--- src/rtl/alu_defs.sv ---
// Shared definitions for the serial ALU: operation codes, FSM state
// encoding and the default operand width.
package alu_defs;

  localparam int unsigned DEFAULT_WIDTH = 16;

  typedef enum logic [1:0] {
    OP_AND = 2'b00,
    OP_OR  = 2'b01,
    OP_ADD = 2'b10,
    OP_XOR = 2'b11
  } op_e;

  typedef enum logic [1:0] {
    ST_IDLE = 2'b00,
    ST_RUN  = 2'b01,
    ST_DONE = 2'b10
  } state_e;

endpackage : alu_defs

--- src/rtl/alu_bit_slice.sv ---
// One-bit ALU slice: AND / OR / full-add / XOR of a single bit pair.
// Ports:
//   a, b   - operand bits (b already conditioned by BInvert)
//   cin    - carry in (only meaningful for OP_ADD)
//   op     - operation select
//   result - logic or sum bit
//   cout   - carry out (0 for logic operations)
module alu_bit_slice
  import alu_defs::*;
(
  input  logic a,
  input  logic b,
  input  logic cin,
  input  op_e  op,
  output logic result,
  output logic cout
);

  always_comb begin
    result = 1'b0;
    cout   = 1'b0;
    case (op)
      OP_AND: result = a & b;
      OP_OR:  result = a | b;
      OP_ADD: begin
        result = a ^ b ^ cin;
        cout   = (a & b) | (a & cin) | (b & cin);
      end
      OP_XOR: result = a ^ b;
      default: begin
        result = 1'b0;
        cout   = 1'b0;
      end
    endcase
  end

endmodule : alu_bit_slice

--- src/rtl/serial_alu_16bit.sv ---
// Bit-serial ALU: latches operands on Start, processes one bit per clock
// LSB first through a single alu_bit_slice, then pulses Done for one cycle.
// Ports:
//   Clock, Reset_n     - clock, asynchronous active-low reset
//   Start              - begin an operation (sampled only in IDLE)
//   A, B               - operands
//   BInvert            - invert B and seed carry with 1 (subtract)
//   Operation          - 00 AND, 01 OR, 10 ADD/SUB, 11 XOR
//   Busy               - high while bits are processed
//   Done               - one-cycle pulse, result and flags valid
//   Result             - registered result
//   COUT, Zero, Overflow - flags (COUT/Overflow only for ADD/SUB)
module serial_alu_16bit
  import alu_defs::*;
#(
  parameter int unsigned WIDTH = DEFAULT_WIDTH
) (
  input  logic             Clock,
  input  logic             Reset_n,
  input  logic             Start,
  input  logic [WIDTH-1:0] A,
  input  logic [WIDTH-1:0] B,
  input  logic             BInvert,
  input  logic [1:0]       Operation,
  output logic             Busy,
  output logic             Done,
  output logic [WIDTH-1:0] Result,
  output logic             COUT,
  output logic             Zero,
  output logic             Overflow
);

  localparam int unsigned CNT_W = (WIDTH > 1) ? $clog2(WIDTH) : 1;
  localparam logic [CNT_W-1:0] LAST_BIT = CNT_W'(WIDTH - 1);

  state_e           state_q;
  logic [WIDTH-1:0] a_q;
  logic [WIDTH-1:0] b_q;
  logic             binv_q;
  op_e              op_q;
  logic [CNT_W-1:0] cnt_q;
  logic             carry_q;
  logic [WIDTH-1:0] result_q;
  logic [WIDTH-1:0] result_d;
  logic             cout_q;
  logic             zero_q;
  logic             ovf_q;
  logic             busy_q;
  logic             done_q;

  logic slice_res;
  logic slice_cout;
  logic is_add;

  alu_bit_slice u_slice (
    .a      (a_q[cnt_q]),
    .b      (b_q[cnt_q] ^ binv_q),
    .cin    (carry_q),
    .op     (op_q),
    .result (slice_res),
    .cout   (slice_cout)
  );

  assign is_add = (op_q == OP_ADD);

  // Result with the current bit merged in, so Zero sees the final MSB.
  always_comb begin
    result_d        = result_q;
    result_d[cnt_q] = slice_res;
  end

  // FSM, bit counter, carry chain and result/flag registers.
  always_ff @(posedge Clock or negedge Reset_n) begin
    if (!Reset_n) begin
      state_q  <= ST_IDLE;
      a_q      <= '0;
      b_q      <= '0;
      binv_q   <= 1'b0;
      op_q     <= OP_AND;
      cnt_q    <= '0;
      carry_q  <= 1'b0;
      result_q <= '0;
      cout_q   <= 1'b0;
      zero_q   <= 1'b1;
      ovf_q    <= 1'b0;
      busy_q   <= 1'b0;
      done_q   <= 1'b0;
    end else begin
      case (state_q)
        ST_IDLE: begin
          if (Start) begin
            a_q     <= A;
            b_q     <= B;
            binv_q  <= BInvert;
            op_q    <= op_e'(Operation);
            cnt_q   <= '0;
            carry_q <= BInvert;
            busy_q  <= 1'b1;
            state_q <= ST_RUN;
          end
        end
        ST_RUN: begin
          result_q <= result_d;
          carry_q  <= slice_cout;
          if (cnt_q == LAST_BIT) begin
            // carry_q is the carry into the MSB at this point.
            zero_q  <= (result_d == '0);
            cout_q  <= is_add & slice_cout;
            ovf_q   <= is_add & (carry_q ^ slice_cout);
            busy_q  <= 1'b0;
            done_q  <= 1'b1;
            state_q <= ST_DONE;
          end else begin
            cnt_q <= cnt_q + CNT_W'(1);
          end
        end
        ST_DONE: begin
          done_q  <= 1'b0;
          state_q <= ST_IDLE;
        end
        default: begin
          busy_q  <= 1'b0;
          done_q  <= 1'b0;
          state_q <= ST_IDLE;
        end
      endcase
    end
  end

  assign Busy     = busy_q;
  assign Done     = done_q;
  assign Result   = result_q;
  assign COUT     = cout_q;
  assign Zero     = zero_q;
  assign Overflow = ovf_q;

endmodule : serial_alu_16bit

--- config.mk ---
export PLATFORM = asap7
export DESIGN_NAME = serial_alu_16bit
export DESIGN_NICKNAME = d
export VERILOG_FILES = /design/src/rtl/alu_defs.sv /design/src/rtl/alu_bit_slice.sv /design/src/rtl/serial_alu_16bit.sv
export SDC_FILE = /design/constraint.sdc
export NUM_CORES = 1
export LEC_CHECK = 0
export BUFFER_PORTS_ARGS = -buffer_cell BUFx2_ASAP7_75t_R
export CORE_MARGIN = 1
export CORE_UTILIZATION = 47
export CORNER = WC
export DETAILED_ROUTE_END_ITERATION = 10
export PLACE_DENSITY = 0.69
export SYNTH_ARGS = -nofsm -noshare
export SYNTH_HDL_FRONTEND = slang
export SYNTH_SLANG_ARGS = --single-unit
--- constraint.sdc ---
# times in ps, capacitances in fF
create_clock -name Clock -period 700 [get_ports Clock]
set_input_delay 175 -clock Clock [delete_from_list [all_inputs] [get_ports Clock]]
set_output_delay 175 -clock Clock [all_outputs]
set_load 0.5 [all_outputs]
# ---- After elaboration in Yosys (flattened, before gate mapping)
# Index checks and enable logic that the tools add are counted.
dict set report totals {
  ff_bits 63
  latchBits 0
  mem_bits_rw 0
  romBits 0
  output_inout_bits 21
  n_memories 0
}
dict set report op_classes {
  n_addsub 1
  mul 0
  div 0
  magnitude_cmp 2
  eq_ne 9
  n_shift 0
  muxes 22
  bitwise_logic 14
  n_reduce_logical 12
}
# cell n
set ops {}
lappend ops {{$bwmux 16} 1}
lappend ops {{$logic_not 16->1} 1}
lappend ops {{$reduce_and 2->1} 5}
lappend ops {{$bmux 1 s4} 2}
lappend ops {{$mux 1} 8}
lappend ops {{$mux 4} 2}
lappend ops {{$pmux 4 s2} 1}
lappend ops {{$eq 2x2->1 const B} 3}
lappend ops {{$ne 2x2->1 const B} 3}
lappend ops {{$reduce_and 3->1} 2}
lappend ops {{$and 1x1->1} 5}
lappend ops {{$lt 4x5->1 const B} 1}
lappend ops {{$add 4x1->4 const B} 1}
lappend ops {{$demux 1 s4} 1}
lappend ops {{$eq 2x1->1 const B} 2}
lappend ops {{$eq 4x4->1 const B} 1}
lappend ops {{$ge 4x1->1 const B} 1}
lappend ops {{$logic_not 2->1} 2}
lappend ops {{$mux 2} 2}
lappend ops {{$pmux 1 s2} 2}
lappend ops {{$pmux 1 s4} 1}
lappend ops {{$pmux 2 s2} 1}
lappend ops {{$xor 1x1->1} 4}
lappend ops {{$or 1x1->1} 3}
lappend ops {{other kinds (4)} 5}

# ---- Depth between registers and ports, before layout
# Gate-level depths: netlist of run 1.
dict set report logic_depth {
  word_depth 9
  ltp_mapped 11
  mapped_depth_nobuf 9
}

# ---- Hierarchy
# Synthesis of run 1 repeated with hierarchy kept, for this count alone.
dict set report unflattened {
  hier_cells 379
  area_unflattened_um2 51.059
}
# mod n_inst cells_each area_each_um2
set by_module_without_submodules {}
lappend by_module_without_submodules {serial_alu_16bit 1 368 49.966}
lappend by_module_without_submodules {alu_bit_slice 1 11 1.094}

# ---- Worst setup path after synthesis of run 1
# OpenSTA, ideal clock, no wires.
dict set report synth_timing {
  path_type {reg-to-reg}
  startpoint {register cnt_q[1]}
  endpoint {register zero_q (netlist: Zero)}
  setup_ps 12.0
  arrival_ps 619.4
  slack_ps 68.5
  path_stages_with_launch 11
  path_buffers 2
  period_less_slack_ps 631.5
  cell_sequence {DFFASRHQNx1 > BUFx5 > OA211x2 > OA21x2 > OR4x1 > OA31x2 > OR3x1 > OA21x2 > BUFx6f > OA211x2 > AO22x2}
}
dict set report synth_between {
  elab_chain_cells 8
  elab_cells_between_ends 19
  cone_classes {order compare (2); eq/ne (1); mux (8); bitwise (5); reduce/logical (3)}
}
# element line_no
set synth_lines {}
lappend synth_lines {{start, declared} serial_alu_16bit.sv:41} ;# logic [CNT_W-1:0] cnt_q;
lappend synth_lines {{start signal, assigned} serial_alu_16bit.sv:114} ;# cnt_q <= cnt_q + CNT_W'(1);
lappend synth_lines {{$bmux 1 s4} serial_alu_16bit.sv:57} ;# .b (b_q[cnt_q] ^ binv_q),
lappend synth_lines {{$mux 1 (not written as such)} serial_alu_16bit.sv:57}
lappend synth_lines {{$xor 1x1->1} serial_alu_16bit.sv:57}
lappend synth_lines {{$xor 1x1->1} {alu_bit_slice.sv:26, alu_bit_slice.sv:29}}
lappend synth_lines {{$xor 1x1->1} alu_bit_slice.sv:26} ;# result = a ^ b ^ cin;
lappend synth_lines {{$pmux 1 s4} alu_bit_slice.sv:22} ;# case (op)
lappend synth_lines {{$bwmux 16} serial_alu_16bit.sv:69} ;# result_d[cnt_q] = slice_res;
lappend synth_lines {{$logic_not 16->1} serial_alu_16bit.sv:107} ;# zero_q <= (result_d == '0);
lappend synth_lines {{end signal, assigned} serial_alu_16bit.sv:107}
lappend synth_lines {{end, declared} serial_alu_16bit.sv:46} ;# logic zero_q;
# Parallel ways exist; a longest one is shown, timed or not. The select of a mux whose other input is x is not followed.
# A chain may end at the register's enable or synchronous reset.

# ---- Worst setup path after layout of run 1
# Ends and elaborated chain as after synthesis.

==> metrics.md, run 1 <==
| Metric | Value |
|---|---|
| WS Path Type | flop to flop |
| Result of the run | finished, final reports clean |
| CTS root buf | BUFx4 |
| Setup TNS | 0 ps |
| Register area share after synthesis | 0.439 |
| CP endpoint | Zero |
| M4 routed WL | between 90 and 100 um |
| Post-layout min period | 656 ps |
| Via count | 3,976 |
| Crit path launch type | flop |
| WL/cell | ~1.8 um |
| Clk slew on worst S/H paths | 29 ps |
| Synth cell types | 34 |
| CP Max Fanout | 29 |
| I/O Buffers | 58 |
| Detailed Place HPWL | between 800 and 900 um |
| Area Growth Syn to Fin | 18.4% |
| Leak Pwr | between 500 and 600 nW |
| Most frequent cell after synthesis | DFFASRHQNx1 |
| Critical Path RT | between 700 and 800 ps |
| Final Core Density | 0.572 |
| # IOs | 59 |
| Initial Utilization | 0.483 |
| Final std cells w/o fill | 606 |
| Placeable Area | between 100 and 150 um2 |
| Antenna fix cells | 0 |
| Overflow after GRT | 0 |
| Cell Area, Synth | roughly 54 um2 |
| Largest family of logic cells by synthesized area | simple AND/OR/NAND/NOR gates |
| Fillcell total | roughly 680 |
| Post-CTS Setup Bufs | 0 |
| FF-to-FF path depth | 10 |
| TritonCTS sink count | 63 |
| Hold WC Path Type | flop to flop |
| Max Cap Viol | 0 |
| GP Congestion | 0.620 |
| GR Util All Layers | 0.0832 |
| Die area | 163 um2 |
| Cts-stage hold buffer count | 0 |
| Worst slew pin tran | 235 ps |
| Syn Area/Cell | around 0.13 um2 |
| Vias in the first global route | about 3,700 |
| Clock buffer count from CTS | 9 |
| Layout Skew | 5.08 ps |
| RR Endpoint | Zero |
| Syn Inst Count | 403 |
| Worst R2R Start | cnt_q[1] |
| Power Dens Cells | ~8900 nW/um2 |
| Fmax | between 1500 and 2000 MHz |
| Crit. Startpoint | cnt_q[1] |
| Final nets | around 560 |
| Yosys top cell area share | 0.439 |
| Layout cell share with drive strength beyond 1 | 0.303 |
| Fin. max-slew vios | 0 |
| Ys async rst share | 1.00 |
| Worst reg2reg setup slack | roughly 44 ps |
| Hold Fails Final Rpt | 0 |
| Worst-Skew Late Latency | about 88 ps |
| Initial DRC count | 150 |
| Top FF cell, synth | DFFASRHQNx1 |
| Final wirelength | approximately 1100 um |
| WP data arrival | about 740 ps |
| Vias/cell | 6.56 |
| Top cells by area, synth | DFFASRHQNx1 (44%), AO21x1 (7.9%), NAND2x1 (6.8%) |
| Endpoint type of the worst setup path | flop |
| First-pass GRT wire length | 1760 um |
| Synth area leader | DFFASRHQNx1 |
| CTS H-tree lvls | 3 |
| RSZ-0062 raised after global routing | no |
| Peak supply drop | approximately 3.4 mV |
| Routed wl M3 | between 500 and 600 um |
| Max_slew headroom | 0.265 |
| Commonest cells post-synth | DFFASRHQNx1 (63), AO21x1 (49), INVx1 (49) |
| Clk buf depth | 2 |
| Complex-gate fraction of the synthesized area | 0.225 |
| TritonRoute pass-1 iters | 4 |
| Antenna viol nets, final | 0 |
| Final setup viols | 0 |
| Pin count of the biggest net entering global routing | between 40 and 50 |
| Number of synthesized register bits | 63 |
| FP Rows | 39 |
| # DRC | 0 |
| Simple-gate area share of the yosys netlist | 0.263 |
| Fin crit share | 0.938 |
| Xor-xnor portion of the synthesized cell area | 0 |
| Die width | around 13 um |
| Cts repair resizes | 0 |
| Yosys warns | 1 |
| DIE HEIGHT | between 10 and 15 um |
| Placed Cells incl. Taps | around 590 |
| Routed M2 length | about 410 um |
| Share of synthesized cell area in full adder, half adder and majority cells | 0 |
| CTS tree | built |
-- state kept, by name, summed over array words and instances, names as in the netlist, 2 cells and up --
| signal | cells |
|---|---|
| Result | 16 |
| a_q | 16 |
| b_q | 16 |
| cnt_q | 4 |
| op_q | 2 |
| state_q | 2 |
-- power by group --
part,total (mW),internal [mW],leakage [nW],switching [mW]
clock,0.0578,0.0307,26.2,0.0270
combinational,0.330,0.161,392,0.169
sequential,0.182,0.144,152,0.0380
-- cell families after synthesis --
group,Yosys count
simple gates,155
compound gates,115
buf+inv,69
flops,63
other cells,1
-- critical path, cell delays in order (launching register included) --
cell	delay [ps]
DFFASRHQNx1	90
BUFx3	74
NAND2x1	25
OA211x2	68
OA21x2	41
OR4x1	65
OA31x2	62
OR3x1	60
OA21x2	45
OA211x2	64
AO22x2	40
-- cells in the final DEF, fill, tap and decap left out, types with 2 or more instances in the layout --
master       Yosys  final
OA31x2           2      2
AND3x1          14     14
OR4x1            4      4
AO22x1           2      2
BUFx4            0      9
AND4x1           5      5
OR2x2           12     12
TIEHIx1          1     63
BUFx6f           1      2
NOR3x1           6      6
NOR2x1          41     41
AO21x1          49     49
AO32x1           3      3
BUFx2           16     65
DFFASRHQNx1     63     63
OA211x2         20     20
NAND2x1         42     42
AOI21x1          3      3
INVx1           49     49
AO31x2           2      2
OR3x1           14     14
AND2x2          12     12
OAI21x1          7      7
OA21x2          23     23
AO33x2           2      2
BUFx3            0      3
-- worst min-delay path by stage --
| stage | from | end | depth (start not counted) |
|---|---|---|---|
| after detailed placement | Result[0] | Result[0] | 2 |
| after CTS | Result[0] | Result[0] | 2 |
| final | Result[15] | Result[15] | 2 |
| after global placement | Result[0] | Result[0] | 2 |
| after floorplan | Result[0] | Result[0] | 2 |
| after global routing | A[10] | a_q[10] | 2 |
-- area by class of cell --
cell class,count,area (um2),area share
tie cells,63,2.76,0.0428
inverters,50,2.20,0.0342
clock buffers,15,1.59,0.0247
repair buffers,67,5.12,0.0795
multi-input cells,270,26.6,0.413
flip-flops and latches,63,23.9,0.371
well taps,78,2.27,0.0353
-- per-layer routing --
| layer | global-route usage | share of wire | vias to the layer above |
|---|---|---|---|
| M4 | 0.0226 | 0.086 | 43 |
| M1 | - | - | 1540 |
| M7 | 0 | 0 | - |
| M6 | 0 | 0 | 0 |
| M3 | 0.162 | 0.49 | 216 |
| M2 | 0.192 | 0.39 | 2177 |
| M5 | 0.0341 | 0.043 | 0 |
-- metrics by stage --
stage	cell area, um2	worst slack [ps]	power (mW)	hold slack [ps]
4_1_cts	64.4	53.5	0.571	104
6_report	64.4	43.6	0.570	103
2_1_floorplan	57.1	68.5	0.471	99.6
3_5_place_dp	62.8	58.4	0.513	104
5_1_grt	64.4	30.6	0.595	106
3_3_place_gp	62.8	67.9	0.508	102
Note: power is estimated with default switching activity, not from simulation.
==> run 2, diff against run 1 <==
- ABC_AREA: default -> 1
==> run 2 against run 1 <==
  * Sequential cell count did not move
  * Maximum frequency fell by 1.7%
  * Synthesized cell count rose by 9.2%
  * Combinational power fell by 4%
  * Register-to-register slack got worse by 11 ps
  * Via count fell by 2.5%
  * Synthesized area rose by 6.0%
  * Sequential share of layout area fell by 1.8 points
  * First-iteration DRC count fell by 49%
==> metrics.md, run 2 <==
| Metric | Value |
|---|---|
| Synth area leader | DFFASRHQNx1 |
| Die width | 13.1 um (+2.5%) |
| Worst R2R Start | cnt_q[0] |
| Fmax | 1500 MHz (-1.7%) |
| Peak supply drop | 3.15 mV (-8.4%) |
| Most frequent cell after synthesis | NOR2x1 |
| Overflow after GRT | 0 (unchanged) |
| Worst slew pin tran | 210 ps (-25.3 ps) |
| CP Max Fanout | 17 (-41%) |
| Placeable Area | 119 um2 (+5.7%) |
| Hold WC Path Type | flop to flop |
| Final std cells w/o fill | 648 (+6.9%) |
| TritonCTS sink count | 63 (unchanged) |
| Detailed Place HPWL | 811 um (+0.23%) |
| FP Rows | 40 (+2.6%) |
| Fin crit share | 0.954 (+0.0164) |
| Hold_ws | 86.7 ps (-16.7 ps) |
| Via count | 3,878 (-2.5%) |
| Antenna fix cells | 0 (unchanged) |
| GR Util All Layers | 0.0807 (-0.00254) |
| Clk slew on worst S/H paths | 31 ps (+2 ps) |
| Syn Area/Cell | 0.131 um2 (-2.9%) |
| Fin. max-slew vios | 0 (unchanged) |
| Initial Utilization | 0.485 (+0.00152) |
| Clock buffer count from CTS | 9 (unchanged) |
| CTS H-tree lvls | 3 (unchanged) |
| Yosys top cell area share | 0.414 (-0.0249) |
| Crit. Startpoint | cnt_q[0] |
| Cell Area, Synth | 57.7 um2 (+6.0%) |
| Final setup viols | 0 (unchanged) |
| Worst-Skew Late Latency | 90 ps (+2 ps) |
| Most common cell after layout, fill and taps aside | NOR2x1 |
| Result of the run | finished, final reports clean |
| Crit path launch type | flop |
| Max Cap Viol | 0 (unchanged) |
| Antenna viol nets, final | 0 (unchanged) |
| # IOs | 59 (unchanged) |
| Hold path depth | 1 (-1) |
| Register area share after synthesis | 0.414 (-0.0249) |
| Total power | 0.553 mW (-3.0%) |
| CTS root buf | BUFx4 |
| Number of synthesized register bits | 63 (unchanged) |
| Placed Cells incl. Taps | 631 (+6.8%) |
| Die area | 171 um2 (+5.0%) |
| Initial DRC count | 77 (-49%) |
| Endpoint type of the worst setup path | flop |
| Worst stage delay on the critical path | 100 ps (+10 ps) |
| DIE HEIGHT | 13.1 um (+2.5%) |
| Max_slew headroom | 0.344 (+0.0790) |
| Post-layout min period | 668 ps (+11.5 ps) |
| Yosys warns | 1 (unchanged) |
| Leak Pwr | 615 nW (+7.9%) |
| Slowest cell on crit path | DFFASRHQNx1 |
| Min-delay src | Overflow |
| CP cell instances | BUFx6f, BUFx2, NOR2x1, INVx1, AOI21x1, OAI21x1, NAND2x2, NOR3x1, OAI21x1, NAND2x1, AND2x2, OAI21x1, BUFx4f, AOI21x1, NAND2x1, NOR2x1, NAND2x1, OAI21x1 |
| Final nets | 602 (+7.1%) |
| FF-to-FF path depth | 18 (+8) |
| Commonest cells post-synth | NOR2x1 (101), DFFASRHQNx1 (63), INVx1 (61) |
| WP data arrival | 730 ps (-8 ps) |
| Commonest cells after routing, fill and taps aside | NOR2x1 (101), BUFx2 (66), DFFASRHQNx1 (63), TIEHIx1 (63), INVx1 (61) |
| Synth cell types | 28 (-18%) |
| Layout cell share with drive strength beyond 1 | 0.211 (-0.0918) |
| Vias in the first global route | 3,746 (+0.81%) |
| Syn Inst Count | 440 (+9.2%) |
| Most used cell, CP | OAI21x1 |
| Clk buf depth | 2 (unchanged) |
| Hold Fails Final Rpt | 0 (unchanged) |
| Top FF cell, synth | DFFASRHQNx1 |
| TritonRoute pass-1 iters | 3 (-1) |
| Vias/cell | 5.98 (-8.8%) |
| # DRC | 0 (unchanged) |
| RSZ-0062 raised after global routing | no |
| Placed Instance Area | 65.6 um2 (+4.5%) |
| First-pass GRT wire length | 1730 um (-1.6%) |
| Fillcell total | 726 (+7.4%) |
| Power Dens Cells | 8160 nW/um2 (-7.8%) |
| CTS tree | built |
| Top cells by area, synth | DFFASRHQNx1 (41%), NOR2x1 (15%), AO21x1 (9.0%) |
| Critical Path RT | 762 ps (-20 ps) |
| Final wirelength | 1040 um (-3.3%) |
| Ys async rst share | 1.00 (unchanged) |
| WS Path Type | flop to flop |
| Pin count of the biggest net entering global routing | 47 (-2.1%) |
| I/O Buffers | 58 (unchanged) |
| WL/cell | 1.60 um (-9.5%) |
| Area Growth Syn to Fin | 17.5% |
| Final instance area | 67.8 um2 (+5.2%) |
| Layout Skew | 5.41 ps (+0.330 ps) |
| Final Core Density | 0.569 (-0.00252) |
| GP Congestion | 0.573 (-7.6%) |
-- run 2: final timing paths --
path	endpoint	slack, ps
worst max register to register	Zero	32
worst min register to register	Overflow	87
worst max-delay path	Zero	32
max in group asynchronous	b_q[4]	424
worst min-delay path	Overflow	87
min in group asynchronous	Result[4]	110
-- run 2: layout make-up --
type                       instances  area (um2)  share of cell area
tap                               80        2.33              0.0344
multi-input combinational        285        28.1               0.414
timing repair buffer              72        5.55              0.0820
inverter                          70        3.28              0.0484
sequential                        63        23.9               0.352
clock buffer                      14        1.78              0.0263
tie                               63        2.76              0.0407
clock inverter                     1      0.0875             0.00129
-- run 2: cell families after synthesis --
| kind of cell | Yosys count | share of synthesized area |
|---|---|---|
| flip-flops | 63 | 0.414 |
| AND/OR/NAND/NOR | 170 | 0.282 |
| AO/OA/AOI/OAI | 115 | 0.205 |
| buffers and inverters | 91 | 0.0981 |
| other | 1 | 0.000759 |
-- run 2: worst max-delay path, delay by kind of cell (launching register included) --
kind | cells | cell delay, ps
and+or+nand+nor | 8 | 212
buffers and inverters | 4 | 177
AOI/OAI and AO/OA | 6 | 140
DFF | 1 | 100
-- run 2: what timing repair did --
item                       in CTS  in global routing
setup endpoints to repair       1                  1
setup buffers                   2                  0
hold buffers                    0                  0
gates resized for setup         0                  1
-- run 2: where the power goes --
group          switching (mW)  internal (mW)  leakage [nW]
registers              0.0356          0.134           142
clock network          0.0287         0.0374          33.2
logic                   0.189          0.128           441
-- run 2: through the flow --
step	setup WS, ps	setup TNS, ps
4_1_cts	25.4	0
5_1_grt	0.610	0
3_3_place_gp	15.2	0
2_1_floorplan	75.4	0
3_5_place_dp	-1.51	-1.51
6_report	32.1	0
-- run 2: layer usage --
layer | global-route usage | wire [um] | vias up | share of wire
M2 | 0.186 | 423 | 2128 | 0.41
M5 | 0.0315 | 34 | 0 | 0.033
M3 | 0.154 | 495 | 156 | 0.48
M4 | 0.0267 | 86 | 38 | 0.083
M1 | - | - | 1556 | -
M7 | 0 | 0 | - | 0
M6 | 0 | 0 | 0 | 0
==> run 3, diff against run 2 <==
- REMOVE_ABC_BUFFERS: default -> 1
- SLEW_MARGIN: default -> 20
==> run 3 against run 2 <==
  * Sequential share of layout area is 0.15 points higher
  * Worst setup slack worse by 1.2 ps
  * Non-clock buffer count shrank 3
  * Clock power up 2%
  * Critical path type unchanged
  * Utilization is 0.25 points lower
  * First-iteration DRC count fell by 9.1%
  * Critical endpoint unchanged
  * Largest power group unchanged
  * Sequential power about the same
  * Critical path depth unchanged
  * Cell count down 0.31%
  * Highest routed layer unchanged
  * Clock skew rose by 0.37 ps
  * Combinational power about the same
==> metrics.md, run 3 (same netlist as run 2, synthesis figures left out) <==
| Metric | Value |
|---|---|
| Result of the run | finished, final reports clean |
| Critical Path RT | 763 ps (about the same) |
| Clk buf depth | 2 (unchanged) |
| Layout Skew | 5.78 ps (+0.374 ps) |
| Hold_ws | 85.3 ps (-1.33 ps) |
| Gr busiest metal | M2 |
| FF-to-FF path depth | 18 (unchanged) |
| Clk pwr share | 0.122 (+0.002) |
| Setup TNS | 0 ps (unchanged) |
| Die width | 13.1 um (unchanged) |
| Peak supply drop | 4.48 mV (+42%) |
| Hold WC Path Type | flop to flop |
| CTS H-tree lvls | 3 (unchanged) |
| Endpoint type of the worst setup path | flop |
| WL/cell | 1.60 um (-0.37%) |
| DP Worst Slack | 2.13 ps (+3.65 ps) |
| Worst R2R Start | cnt_q[1] |
| TritonRoute pass-1 iters | 3 (unchanged) |
| Final wirelength | 1030 um (-0.67%) |
| Worst-Skew Late Latency | 90 ps (about the same) |
| Pin count of the biggest net entering global routing | 46 (-2.1%) |
| WP data arrival | 732 ps (+2 ps) |
| Power Dens Cells | 8160 nW/um2 (about the same) |
| Fin. max-slew vios | 0 (unchanged) |
| Leak Pwr | 608 nW (-1.2%) |
| Min-delay src | Overflow |
| Internal power | 0.298 mW (-0.44%) |
| RSZ-0062 raised after global routing | no |
| Top cell family by delay on the critical path | simple AND/OR/NAND/NOR gates |
| M2 Track Usage GR | 0.182 (-0.00426) |
| Most used cell, CP | NAND2x1 |
| # IOs | 59 (unchanged) |
| Initial DRC count | 70 (-9.1%) |
| # DRC | 0 (unchanged) |
| Fillcell total | 679 (-6.5%) |
| Crit path launch type | flop |
| FP Rows | 40 (unchanged) |
| Die area | 171 um2 (unchanged) |
| CTS root buf | BUFx4 |
| Max Cap Viol | 0 (unchanged) |
| Vias/cell | 5.97 (-0.31%) |
| Final Worst Setup Slack | 31.0 ps (-1.17 ps) |
| Clk slew on worst S/H paths | 31 ps (about the same) |
| Min-Delay Endpoint | Overflow |
| First-pass GRT wire length | 1740 um (+0.75%) |
| GP Congestion | 0.550 (-4.1%) |
| Layout cell share with drive strength beyond 1 | 0.208 (-0.00279) |
| CP cell instances | BUFx2, NAND2x2, NOR2x1, NOR2x1, NAND3x1, NAND2x1, NOR2x2, INVx2, OAI21x1, NAND2x1, AND2x2, OAI21x1, BUFx4f, AOI21x1, NAND2x1, NOR2x1, NAND2x1, OAI21x1 |
| Worst slew pin tran | 219 ps (+9.28 ps) |
| Placed Cells incl. Taps | 628 (-0.48%) |
| Worst reg2reg setup slack | 31 ps (about the same) |
| Multi-input gate area | 28.1 um2 (unchanged) |
| I/O Buffers | 58 (unchanged) |
| CP Max Fanout | 17 (unchanged) |
| Vias in the first global route | 3,884 (+3.7%) |
| Antenna viol nets, final | 0 (unchanged) |
| CTS tree | built |
| Final nets | 599 (-0.50%) |
| Placeable Area | 119 um2 (unchanged) |
| Fin crit share | 0.956 (+0.00167) |
| Hold path depth | 1 (unchanged) |
| Hold Fails Final Rpt | 0 (unchanged) |
| Logic pwr share | 0.570 (-0.004) |
| Overflow after GRT | 0 (unchanged) |
| GR Util M3 | 0.157 (+0.00328) |
| Initial Utilization | 0.485 (unchanged) |
| Area Growth Syn to Fin | 17.0% |
| Commonest cells after routing, fill and taps aside | NOR2x1 (101), BUFx2 (65), DFFASRHQNx1 (63), TIEHIx1 (63), INVx1 (61) |
| DIE HEIGHT | 13.1 um (unchanged) |
| Sequential cell area | 23.9 um2 (unchanged) |
| Post-layout min period | 669 ps (+1.17 ps) |
| Final setup viols | 0 (unchanged) |
| Antenna fix cells | 0 (unchanged) |
| Final std cells w/o fill | 646 (-0.31%) |
| WS Path Type | flop to flop |
| Worst stage delay on the critical path | 126 ps (+27 ps) |
| Slowest cell on crit path | DFFASRHQNx1 |
| Net Sw Frac | 0.457 (about the same) |
| Max_slew headroom | 0.315 (-0.0290) |
| Fmax | 1490 MHz (-0.17%) |
| Net switching power | 0.252 mW (-0.48%) |
| Via count | 3,854 (-0.62%) |
| Detailed Place HPWL | 804 um (-0.88%) |
| Total power | 0.550 mW (-0.46%) |
| GR Util All Layers | 0.0808 (+0.000185) |
| Buf+Inv Stages, Crit Path | 3 (-1) |
| M4 Use GR | 0.0236 (-0.00310) |
| Clock buffer count from CTS | 9 (unchanged) |
| RR Endpoint | Zero |
| TritonCTS sink count | 63 (unchanged) |
| Sequential share of power | 0.308 (+0.002) |
| Most common cell after layout, fill and taps aside | NOR2x1 |
run 3: cell types whose count changed in the layout (fill, tap and decap cells not counted), sizes merged:
cell  change
BUF       -2
run 3: cell type report:
| cell class | instances | area share |
|---|---|---|
| well taps | 80 | 0.0346 |
| tie cells | 63 | 0.0408 |
| multi-input cells | 285 | 0.416 |
| inverters | 70 | 0.0486 |
| clock buffers | 15 | 0.0274 |
| repair buffers | 69 | 0.0772 |
| flip-flops and latches | 63 | 0.354 |
| clock inverters | 1 | 0.00108 |
run 3: repair_timing:
| item | in CTS | in global routing |
|---|---|---|
| resized for setup | 0 | 1 |
| setup buffers | 0 | 2 |
| hold buffers | 0 | 0 |
| setup endpoints to repair | 0 | 9 |
run 3: worst max-delay path by stage:
stage	cells after the start	startpoint	slack, ps	end
finish	18	cnt_q[1]	31	Zero
global route	18	cnt_q[1]	2	Zero
CTS	18	cnt_q[1]	0.4	Zero
detailed placement	18	cnt_q[1]	2	Zero
global placement	18	cnt_q[1]	21	Zero
floorplan	16	cnt_q[0]	-195	Zero
run 3: power by group through the flow:
stage / Sequential, mW / Clock, mW / Combinational, mW
2_1_floorplan: 0.179 / 0 / 0.256
3_3_place_gp: 0.172 / 0 / 0.308
3_5_place_dp: 0.172 / 0 / 0.312
4_1_cts: 0.170 / 0.0683 / 0.312
5_1_grt: 0.172 / 0.0715 / 0.333
6_report: 0.169 / 0.0673 / 0.314
run 3: stage by stage:
step                 util  area (um2)
floorplan               -        58.0
global placement    0.549        65.3
detailed placement  0.549        65.3
CTS                 0.565        67.3
global route        0.567        67.5
finish              0.567        67.5
run 3: per-layer routing:
layer,share of wire,wire [um]
M7,0,0
M5,0.045,47
M6,0,0
M4,0.076,79
M3,0.49,503
M2,0.39,402
